==> src/rtl/sr_bank_pkg.sv <==
// Shared definitions for the set/reset flip-flop bank: conflict modes and next-state rule.
package sr_bank_pkg;

  localparam int unsigned MODE_W       = 2;
  localparam int unsigned MODE_RST_DOM = 0;
  localparam int unsigned MODE_SET_DOM = 1;
  localparam int unsigned MODE_HOLD    = 2;
  localparam int unsigned MODE_TOGGLE  = 3;

  // Next value of one channel given its set/reset request, current value and s=r=1 policy.
  function automatic logic next_q(input logic s, input logic r, input logic q,
                                  input logic [MODE_W-1:0] mode);
    logic v;
    v = q;
    unique case ({s, r})
      2'b00: v = q;
      2'b01: v = 1'b0;
      2'b10: v = 1'b1;
      default: begin
        unique case (mode)
          MODE_W'(MODE_RST_DOM): v = 1'b0;
          MODE_W'(MODE_SET_DOM): v = 1'b1;
          MODE_W'(MODE_HOLD):    v = q;
          default:               v = ~q;
        endcase
      end
    endcase
    return v;
  endfunction

endpackage

==> src/rtl/sr_ff_cell.sv <==
// One clocked set/reset channel with registered complement and change flag.
module sr_ff_cell
  import sr_bank_pkg::*;
(
  input  logic              clk,
  input  logic              rst,
  input  logic              en,
  input  logic              s,
  input  logic              r,
  input  logic              rst_val,
  input  logic [MODE_W-1:0] mode,
  output logic              q,
  output logic              q_bar,
  output logic              changed
);

  logic w_q_next;
  logic r_q;
  logic r_q_bar;
  logic r_changed;

  // Resolve the request against the current state.
  always_comb begin
    w_q_next = next_q(s, r, r_q, mode);
  end

  // Channel state; the complement is registered alongside so it never lags q.
  always_ff @(posedge clk) begin
    if (rst) begin
      r_q       <= rst_val;
      r_q_bar   <= ~rst_val;
      r_changed <= 1'b0;
    end else if (en) begin
      r_q       <= w_q_next;
      r_q_bar   <= ~w_q_next;
      r_changed <= w_q_next ^ r_q;
    end else begin
      r_changed <= 1'b0;
    end
  end

  assign q       = r_q;
  assign q_bar   = r_q_bar;
  assign changed = r_changed;

endmodule

==> src/rtl/sr_ff_bank.sv <==
// Bank of independent clocked set/reset flip-flops with a shared conflict monitor.
module sr_ff_bank
  import sr_bank_pkg::*;
#(
  parameter int unsigned      WIDTH         = 8,
  parameter int unsigned      CONFLICT_MODE = 0,
  parameter logic [WIDTH-1:0] RESET_VALUE   = '0,
  parameter int unsigned      CNT_W         = 8
) (
  input  logic             clk,
  input  logic             rst,
  input  logic             en,
  input  logic [WIDTH-1:0] s,
  input  logic [WIDTH-1:0] r,
  input  logic             clr_conflict,
  output logic [WIDTH-1:0] q,
  output logic [WIDTH-1:0] q_bar,
  output logic [WIDTH-1:0] changed,
  output logic             conflict_sticky,
  output logic [CNT_W-1:0] conflict_cnt
);

  localparam logic [CNT_W-1:0]  CNT_MAX = '1;
  localparam logic [MODE_W-1:0] MODE    = MODE_W'(CONFLICT_MODE);

  logic             w_conflict;
  logic             r_sticky;
  logic [CNT_W-1:0] r_cnt;

  // One cell per channel.
  for (genvar g = 0; g < int'(WIDTH); g++) begin : g_cell
    sr_ff_cell u_cell (
      .clk     (clk),
      .rst     (rst),
      .en      (en),
      .s       (s[g]),
      .r       (r[g]),
      .rst_val (RESET_VALUE[g]),
      .mode    (MODE),
      .q       (q[g]),
      .q_bar   (q_bar[g]),
      .changed (changed[g])
    );
  end

  // A conflicting cycle is any enabled cycle where some channel sees s=r=1.
  always_comb begin
    w_conflict = en & (|(s & r));
  end

  // Sticky flag and saturating counter; a coincident clear is applied before counting.
  always_ff @(posedge clk) begin
    if (rst) begin
      r_sticky <= 1'b0;
      r_cnt    <= '0;
    end else if (en) begin
      if (clr_conflict) begin
        r_sticky <= w_conflict;
        r_cnt    <= CNT_W'(w_conflict);
      end else if (w_conflict) begin
        r_sticky <= 1'b1;
        if (r_cnt != CNT_MAX) begin
          r_cnt <= r_cnt + CNT_W'(1);
        end
      end
    end
  end

  assign conflict_sticky = r_sticky;
  assign conflict_cnt    = r_cnt;

endmodule
==> config.mk <==
export PLATFORM = asap7
export DESIGN_NAME = sr_ff_bank
export DESIGN_NICKNAME = d
export VERILOG_FILES = /design/src/rtl/sr_bank_pkg.sv /design/src/rtl/sr_ff_cell.sv /design/src/rtl/sr_ff_bank.sv
export SDC_FILE = /design/constraint.sdc
export NUM_CORES = 1
export LEC_CHECK = 0
export BUFFER_PORTS_ARGS = -buffer_cell BUFx2_ASAP7_75t_R
export CAP_MARGIN = 30
export CORE_MARGIN = 2
export CORE_UTILIZATION = 45
export CORNER = WC
export CTS_BUF_LIST = BUFx8_ASAP7_75t_R
export DETAILED_ROUTE_END_ITERATION = 7
export GPL_TIMING_DRIVEN = 0
export HOLD_SLACK_MARGIN = 8.0
export PLACE_DENSITY = 0.71
export SLEW_MARGIN = 30
export SYNTH_ARGS = -nofsm -noshare
export SYNTH_HDL_FRONTEND = slang
export SYNTH_HIERARCHICAL = 1
export SYNTH_MINIMUM_KEEP_SIZE = 0
export SYNTH_SLANG_ARGS = --single-unit
==> constraint.sdc <==
# times in ps, capacitances in fF
create_clock -name clk -period 355 [get_ports clk]
set_input_delay 0 -clock clk [delete_from_list [all_inputs] [get_ports clk]]
set_output_delay 0 -clock clk [all_outputs]
set_load 3 [all_outputs]
==> run_results.csv, run 1 <==
group,metric,value,unit
timing,slew_violations,0,
worst_setup_path,critPathKind,"flip-flop to flip-flop",
synth,syn_inst,277,
timing,rsz0062_at_grt,"true",
floorplan,io_pins,53,
routing,avgViaCountPerCell,5.64,
power_and_ir_drop,p_comb_frac,0.269,
layout,drive_above_1_share,0.394,
timing,setup_viol,0,
worst_setup_path,crit_path_top_delay_cell,"DFFHQNx1",
grt,grt_pass1_wl,1020,microns
synth,netlist.area_leader.share,0.300,
synth,ys_seq_area_frac,0.300,
layout,diodes,0,
status,status,"finished clean",
synth,postSynthRegisterBits,33,
grt,grt_pass1_vias,2361,
worst_setup_path,path_delay_family,"compound AO/OA/AOI/OAI gates",
floorplan,dieArea,155,sq um
layout,finalNonFillerCells,453,
synth,yosys.area.top_type,"DFFHQNx1",
timing,period_share,0.976,
timing,hold_violations,0,
timing,finalClockSkew,2.75,ps
layout,fillCellCount,402,
synth,synth.area.top_cells,"DFFHQNx1, INVx1, OA211x2",
timing,max_slew_margin,0.466,
grt,grt_overflow,0,
clock_tree,root_buffer,"BUFx8",
floorplan,core,67.8,sq um
power_and_ir_drop,power_density,5780,nW/um^2
clock_tree,cts_tree,"done",
layout,regArea,9.62,sq um
timing,whs,10.5,ps
layout,area_delta_synth_final,30.0,%
power_and_ir_drop,pwr-share-clk,0.316,
power_and_ir_drop,power.total,241,uW
worst_setup_path,cp-start-kind,"flip-flop",
power_and_ir_drop,p_sw,68.3,uW
power_and_ir_drop,p_leak,0.483,uW
timing,post-route-min-period,347,ps
routing,drtPass1Iterations,4,
clock_tree,clk_pin_slew,21,ps
timing,fmax,2890,MHz
floorplan,initial_core_util,0.473,
routing,drt_iter0_drc,68,
clock_tree,worstSkewPairLatency,67,ps
worst_setup_path,end_kind,"flip-flop",
flow_run,drv_cap,0,
place,portBuffers,51,
min_path,hold_path.class,"input pin to flip-flop",
worst_setup_path,cp.required,420,ps
power_and_ir_drop,seqPwrFrac,0.415,
routing,routed_wirelength,624,microns
worst_setup_path,cp_cell_sequence,"OR4x1, OA31x2, AO21x1, OA211x2, BUFx3",
power_and_ir_drop,netSwitchingFraction,0.284,
routing,ant_nets,0,
floorplan,die_x,12.4,microns
place,place_congestion,0.544,
grt,grtUsageTotal,0.0502,
clock_tree,clockBufferDepth,2,
layout,multi_input_area,16.3,sq um
worst_setup_path,max_stage_delay,82,ps
synth,async_flop_share,0,
synth,synthFlopType,"DFFHQNx1",
worst_setup_path,crit_path_max_fanout,10,
routing,drc,0,
place,post-place-cells,435,
synth,synth_common_cells,"INVx1, DFFHQNx1, AO21x1",
synth,syn_avg_cell_area,0.116,sq um
timing,worstMarginPinSlew,171,ps
synth,ys_types,32,
routing,via_count,2555,
routing,routedWlPerCell,1.38,microns
synth,syn_area,32.0,sq um
power_and_ir_drop,internal_power,172,uW
clock_tree,cts_num_sinks,33,
grt,grt_max_degree,34,
floorplan,row_count,30,
worst_setup_path,arrival,412,ps
place,hpwl,485,microns
layout,finalNetCount,412,
clock_tree,ctsHtreeMaxLevel,2,
worst_setup_path,path_buf_inv,1,
clock_tree,cts-buffers-inserted,5,
synth,synth_warnings,40,
synth,yosysMostFrequentCell,"INVx1",
floorplan,die_h,12.4,microns
power_and_ir_drop,peakVddDrop,0.00165,V
## sequential cells by signal, indices dropped and copies added, names as in the netlist
register,flops
conflict_cnt,8
g_cell.u_cell/changed,8
g_cell.u_cell/q,8
g_cell.u_cell/q_bar,8
conflict_sticky,1
## metal layers
metal  wire, microns  vias to the layer above  global-route usage
M1                 -                     1111                   -
M2               234                     1288               0.104
M3               280                      117              0.0931
M4                61                       39              0.0249
M5                47                        0              0.0249
M6                 0                        0                   0
M7                 0                        -                   0
## layout by cell type (no fill, tap or decap), types with 4 or more instances in the layout
cell type and instances:
AND4x2 8, OAI21x1 8, AND4x1 8, OA21x2 8, NAND2x1 10, INVx1 70
INVx5 8, BUFx8 6, INVx2 8, BUFx6f 11, AO21x1 27, OA211x2 22
TIELOx1 48, AO211x2 8, NAND3x1 4, AO22x1 4, OR4x1 9, BUFx2 62
DFFHQNx1 33
## power by group through the flow
| stage | sequential, uW | combinational (uW) | clock [uW] |
|---|---|---|---|
| final | 99.8 | 64.8 | 76.0 |
| after global routing | 100 | 68.9 | 80.1 |
| after CTS | 99.8 | 64.5 | 77.2 |
| after detailed placement | 103 | 63.5 | 0 |
| after global placement | 103 | 63.2 | 0 |
| after floorplan | 102 | 47.0 | 0 |
## stage by stage
step                      setup slack, ps   util  cell area [sq um]  TNS (ps)
final                                8.38  0.614               41.7         0
after global routing               -0.155  0.614               41.7    -0.155
after floorplan                     -10.9      -               34.1     -27.6
after global placement              -32.0  0.584               39.6      -148
after CTS                            7.07  0.606               41.1         0
after detailed placement            -35.1  0.584               39.6      -168
## cell families (layout without fill, tap and decap cells)
group                  after synthesis  in the layout  synth area share
AOI/OAI and AO/OA                   85             85             0.323
buffers and inverters              100            169             0.189
DFF                                 33             33             0.300
other                                1             48           0.00136
and+or+nand+nor                     58             58             0.186
## what timing repair did
item | 4_1_cts | 5_1_grt
setup buffers | 3 | 3
hold endpoints to repair | 2 | 1
setup endpoints to repair | 6 | 2
pin swaps | 1 | 2
hold buffers | 1 | 1
resized for setup | 0 | 0
## worst register-to-register path, stage by stage, from the launching register on
cell      delay, ps
DFFHQNx1         82
OR4x1            76
OA31x2           64
AO21x1           41
OA211x2          53
BUFx3            29
## layout make-up
type,count,share of cell area
tie cells,48,0.0504
multi-input cells,143,0.392
clock inverters,2,0.00280
repair buffers,61,0.111
flip-flops and latches,33,0.231
inverters,85,0.103
well taps,60,0.0420
plain buffers,15,0.0427
clock buffers,6,0.0252
## path summary, 6_finish.rpt
path	from	end	slack, ps	cells past startpoint
setup / recovery	conflict_cnt[0]$_SDFFE_PP0P_	conflict_cnt[0]$_SDFFE_PP0P_	8	5
hold / removal	rst	g_cell[2].u_cell/q$_DFFE_PP_	10	4
setup reg to reg	conflict_cnt[0]$_SDFFE_PP0P_	conflict_cnt[0]$_SDFFE_PP0P_	8	5
hold reg to reg	conflict_cnt[5]$_SDFFE_PP0P_	conflict_cnt[5]$_SDFFE_PP0P_	92	1
(Power assumes the default switching activity.)
==> inputs of run 2 (changes only) <==
--- a/config.mk
+++ b/config.mk
@@ -8,13 +8,13 @@
 export BUFFER_PORTS_ARGS = -buffer_cell BUFx2_ASAP7_75t_R
 export CAP_MARGIN = 30
 export CORE_MARGIN = 2
-export CORE_UTILIZATION = 45
+export CORE_UTILIZATION = 58
 export CORNER = WC
 export CTS_BUF_LIST = BUFx8_ASAP7_75t_R
 export DETAILED_ROUTE_END_ITERATION = 7
 export GPL_TIMING_DRIVEN = 0
 export HOLD_SLACK_MARGIN = 8.0
-export PLACE_DENSITY = 0.71
+export PLACE_DENSITY = 0.85
 export SLEW_MARGIN = 30
 export SYNTH_ARGS = -nofsm -noshare
 export SYNTH_HDL_FRONTEND = slang
==> constraint.sdc (replaced) <==
# times in ps, capacitances in fF
create_clock -name clk -period 450 [get_ports clk]
set_input_delay 0 -clock clk [delete_from_list [all_inputs] [get_ports clk]]
set_output_delay 0 -clock clk [all_outputs]
set_load 3 [all_outputs]
==> run_results.csv, run 2 (synthesis results as in run 1) <==
group,metric,value,unit
routing,drc,0,
power_and_ir_drop,pwr-share-clk,0.291,
place,place_congestion,0.568,
grt,grt_max_degree,34,
floorplan,row_count,26,
floorplan,dieArea,131,sq um
worst_setup_path,timing.rr.start,"conflict_cnt[0]$_SDFFE_PP0P_",
timing,worstMarginPinSlew,203,ps
power_and_ir_drop,p_comb_frac,0.275,
timing,max_slew_margin,0.365,
timing,setup_viol,0,
clock_tree,ctsHtreeMaxLevel,2,
timing,finalClockSkew,2.57,ps
timing,slew_violations,0,
layout,final_common_cell,"INVx1",
layout,finalNetCount,403,
clock_tree,clockBufferDepth,2,
floorplan,die_h,11.4,microns
layout,regArea,9.62,sq um
routing,drt_iter0_drc,63,
power_and_ir_drop,seqPwrFrac,0.434,
power_and_ir_drop,peakVddDrop,0.00162,V
worst_setup_path,arrival,454,ps
timing,rsz0062_at_grt,"false",
layout,finalNonFillerCells,436,
routing,via_count,2552,
grt,grt_pass1_wl,1040,microns
timing,period_share,0.866,
flow_run,drv_cap,0,
place,place_area,39.3,sq um
power_and_ir_drop,netSwitchingFraction,0.290,
timing,hold_violations,0,
floorplan,initial_core_util,0.622,
layout,fillCellCount,297,
routing,avgViaCountPerCell,5.85,
timing,post-route-min-period,390,ps
routing,ant_nets,0,
power_and_ir_drop,p_sw,52.9,uW
grt,grtUsageTotal,0.0587,
floorplan,core,51.6,sq um
worst_setup_path,cp.required,514,ps
layout,area_delta_synth_final,26.1,%
floorplan,die_x,11.4,microns
worst_setup_path,cp-start-kind,"flip-flop",
layout,drive_above_1_share,0.375,
clock_tree,root_buffer,"BUFx8",
worst_setup_path,critPathKind,"flip-flop to flip-flop",
layout,multi_input_area,16.3,sq um
layout,layout_common_cells,"INVx1, BUFx2, TIELOx1",
status,status,"finished clean",
power_and_ir_drop,power_density,4520,nW/um^2
layout,diodes,0,
grt,grt_pass1_vias,2425,
clock_tree,clk_pin_slew,21,ps
worst_setup_path,worstSetupStartpoint,"conflict_cnt[0]$_SDFFE_PP0P_",
place,portBuffers,51,
timing,fmax,2570,MHz
floorplan,io_pins,53,
routing,routed_wirelength,616,microns
power_and_ir_drop,power.total,182,uW
place,hpwl,502,microns
clock_tree,cts_tree,"done",
routing,drtPass1Iterations,4,
min_path,min_from,"clr_conflict",
layout,fin_util,0.784,
power_and_ir_drop,p_leak,0.463,uW
power_and_ir_drop,internal_power,129,uW
routing,routedWlPerCell,1.41,microns
layout,final_area,40.4,sq um
worst_setup_path,crit_path_max_fanout,10,
min_path,hold_path.class,"input pin to flip-flop",
place,post-place-cells,427,
worst_setup_path,end_kind,"flip-flop",
grt,grt_overflow,0,
clock_tree,cts-buffers-inserted,5,
clock_tree,cts_num_sinks,33,
clock_tree,worstSkewPairLatency,66,ps
timing,tns,0,ps
[run 2: power by group through the flow]
| stage | logic, uW | clock network, uW | registers [uW] |
|---|---|---|---|
| after global routing | 53.2 | 56.2 | 79.5 |
| after CTS | 50.3 | 53.9 | 79.2 |
| after floorplan | 37.1 | 0 | 80.6 |
| final | 50.2 | 53.1 | 79.2 |
| after global placement | 49.6 | 0 | 81.1 |
| after detailed placement | 50.0 | 0 | 81.2 |
[run 2: worst paths after layout]
path | slack, ps | end | depth (start not counted)
hold / removal | 26 | conflict_cnt[6]$_SDFFE_PP0P_ | 4
setup reg to reg | 60 | conflict_cnt[0]$_SDFFE_PP0P_ | 5
hold reg to reg | 92 | conflict_cnt[5]$_SDFFE_PP0P_ | 1
setup / recovery | 60 | conflict_cnt[0]$_SDFFE_PP0P_ | 5
[run 2: per-layer routing]
metal	wire length (microns)	global-route usage	share of wire
M4	51	0.0272	0.083
M2	223	0.112	0.36
M3	308	0.123	0.50
M5	32	0.0233	0.052
M6	0	0	0
M7	0	0	0
[run 2: area by class of cell]
class	count	share of cell area
multi-input combinational	143	0.404
sequential	33	0.238
inverter	85	0.106
timing repair buffer	52	0.0938
tie	48	0.0519
buffer	15	0.0433
tap	52	0.0375
clock buffer	5	0.0216
clock inverter	3	0.00325
[run 2: critical path, cell delays in order (launching register included)]
cell and delay (ps):
DFFHQNx1 106, OR4x1 92, OA31x2 67, AO21x1 40, OA211x2 52, BUFx2 30
[run 2: per-stage QoR]
stage	setup slack, ps	hold WS [ps]
final	60.2	25.6
after CTS	62.3	26.1
after floorplan	83.5	16.5
after global routing	50.9	28.2
after detailed placement	61.4	73.4
after global placement	64.0	72.9
[run 2: what timing repair did]
action / 4_1_cts / 5_1_grt
hold buffers: 1 / 0
hold endpoints to repair: 3 / 0
setup buffers: 0 / 0
resized for setup: 0 / 0
==> inputs of run 3 (changes only) <==
--- a/config.mk
+++ b/config.mk
@@ -7,6 +7,7 @@
 export LEC_CHECK = 0
 export BUFFER_PORTS_ARGS = -buffer_cell BUFx2_ASAP7_75t_R
 export CAP_MARGIN = 30
+export CORE_ASPECT_RATIO = 0.6
 export CORE_MARGIN = 2
 export CORE_UTILIZATION = 58
 export CORNER = WC
==> run_results.csv, run 3 (synthesis results as in run 1) <==
group,metric,value,unit
layout,fillCellCount,271,
routing,routedWlPerCell,1.51,microns
timing,finalClockSkew,2.36,ps
floorplan,dieArea,133,sq um
grt,grtUsageTotal,0.0593,
worst_setup_path,arrival,444,ps
grt,grt_max_degree,34,
worst_setup_path,crit_path_top_delay_cell,"DFFHQNx1",
timing,hold_violations,0,
floorplan,core,51.3,sq um
routing,avgViaCountPerCell,6.00,
timing,post-route-min-period,395,ps
place,hpwl,516,microns
timing,period_share,0.877,
clock_tree,postCtsSetupRepairBufs,0,
layout,layout_common_cells,"INVx1, BUFx2, TIELOx1",
power_and_ir_drop,peakVddDrop,0.00270,V
timing,rsz0062_at_grt,"false",
grt,grt_pass1_vias,2331,
routing,via_count,2546,
layout,finalNetCount,403,
timing,setup_viol,0,
clock_tree,clk_pin_slew,20,ps
timing,tns,0,ps
worst_setup_path,end_kind,"flip-flop",
routing,drt_iter0_drc,52,
grt,use_m3,0.107,
worst_setup_path,path_delay_family,"simple AND/OR/NAND/NOR gates",
routing,ant_nets,0,
grt,grt_overflow,0,
grt,grt_pass1_wl,1040,microns
power_and_ir_drop,p_leak,0.463,uW
worst_setup_path,worstSetupStartpoint,"conflict_cnt[0]$_SDFFE_PP0P_",
layout,drive_above_1_share,0.375,
timing,fmax,2530,MHz
clock_tree,clockBufferDepth,2,
layout,multi_input_area,16.3,sq um
place,place_congestion,0.591,
floorplan,row_count,20,
grt,grt_most_used_layer,"M2",
floorplan,initial_core_util,0.624,
clock_tree,cts_tree,"done",
grt,use_m2,0.130,
worst_setup_path,crit_path_max_fanout,10,
clock_tree,postCtsResizedCells,0,
grt,m4_usage,0.0322,
timing,max_slew_margin,0.382,
worst_setup_path,timing.rr.start,"conflict_cnt[0]$_SDFFE_PP0P_",
worst_setup_path,cp.required,499,ps
timing,setup_ws,55.2,ps
clock_tree,worstSkewPairLatency,66,ps
place,portBuffers,51,
worst_setup_path,max_stage_delay,106,ps
layout,diodes,0,
routing,routed_wirelength,639,microns
worst_setup_path,cp-start-kind,"flip-flop",
power_and_ir_drop,power_density,4560,nW/um^2
timing,worstMarginPinSlew,198,ps
min_path,min_from,"clr_conflict",
routing,drtPass1Iterations,4,
clock_tree,cts_num_sinks,33,
timing,slew_violations,0,
flow_run,drv_cap,0,
clock_tree,hold_buffers,1,
floorplan,io_pins,53,
place,dpl_worst_slack,58.2,ps
min_path,hold_path.class,"input pin to flip-flop",
clock_tree,cts-buffers-inserted,5,
status,status,"finished clean",
floorplan,die_x,13.6,microns
clock_tree,root_buffer,"BUFx8",
routing,drc,0,
worst_setup_path,critPathKind,"flip-flop to flip-flop",
worst_setup_path,cp_cell_sequence,"OR4x1, OA31x2, NAND3x1, OA211x2, BUFx2",
layout,final_common_cell,"INVx1",
worst_setup_path,path_buf_inv,1,
layout,area_delta_synth_final,25.0,%
layout,regArea,9.62,sq um
floorplan,die_h,9.76,microns
clock_tree,ctsHtreeMaxLevel,2,
## run 3: cell counts in the layout (fill, tap and decap cells not counted)
Identical to the previous run, type by type.
## run 3: routing by layer
metal | vias to the layer above | routed length (microns)
M1 | 1093 | -
M2 | 1284 | 266
M3 | 130 | 279
M4 | 39 | 64
M5 | 0 | 30
M6 | 0 | 0
M7 | - | 0
## run 3: worst reg2reg max path: stages, from the launching register on
cell and delay, ps:
DFFHQNx1 106, OR4x1 93, OA31x2 69, NAND3x1 40, OA211x2 44, BUFx2 26
## run 3: cell type report
cell class	count	share of cell area
Timing Repair Buffer	52	0.0946
Inverter	85	0.107
Tie cell	48	0.0524
Clock buffer	5	0.0218
Sequential cell	33	0.240
Tap cell	40	0.0291
Multi-Input combinational cell	143	0.408
Buffer	15	0.0437
Clock inverter	3	0.00328
## run 3: path summary, 6_finish.rpt
path | slack [ps] | to | depth (start not counted)
setup / recovery | 55 | conflict_cnt[2]$_SDFFE_PP0P_ | 5
hold / removal | 28 | conflict_cnt[6]$_SDFFE_PP0P_ | 4
setup reg to reg | 55 | conflict_cnt[2]$_SDFFE_PP0P_ | 5
hold reg to reg | 95 | conflict_cnt[5]$_SDFFE_PP0P_ | 1
## run 3: stage by stage
stage / instances / hold slack (ps) / util / instance area, sq um / power [uW]
2_1_floorplan: 324 / 16.5 / - / 34.1 / 118
3_3_place_gp: 415 / 73.5 / 0.760 / 39.0 / 131
3_5_place_dp: 415 / 75.4 / 0.760 / 39.0 / 131
4_1_cts: 424 / 25.4 / 0.781 / 40.1 / 183
5_1_grt: 424 / 32.6 / 0.781 / 40.1 / 189
6_report: 424 / 27.8 / 0.781 / 40.1 / 183
## run 3: power breakdown
group | internal (uW) | leakage (uW) | switching, uW
combinational | 24.5 | 0.350 | 25.6
sequential | 74.2 | 0.0950 | 4.88
clock | 30.4 | 0.0176 | 22.6
total | 129 | 0.463 | 53.1
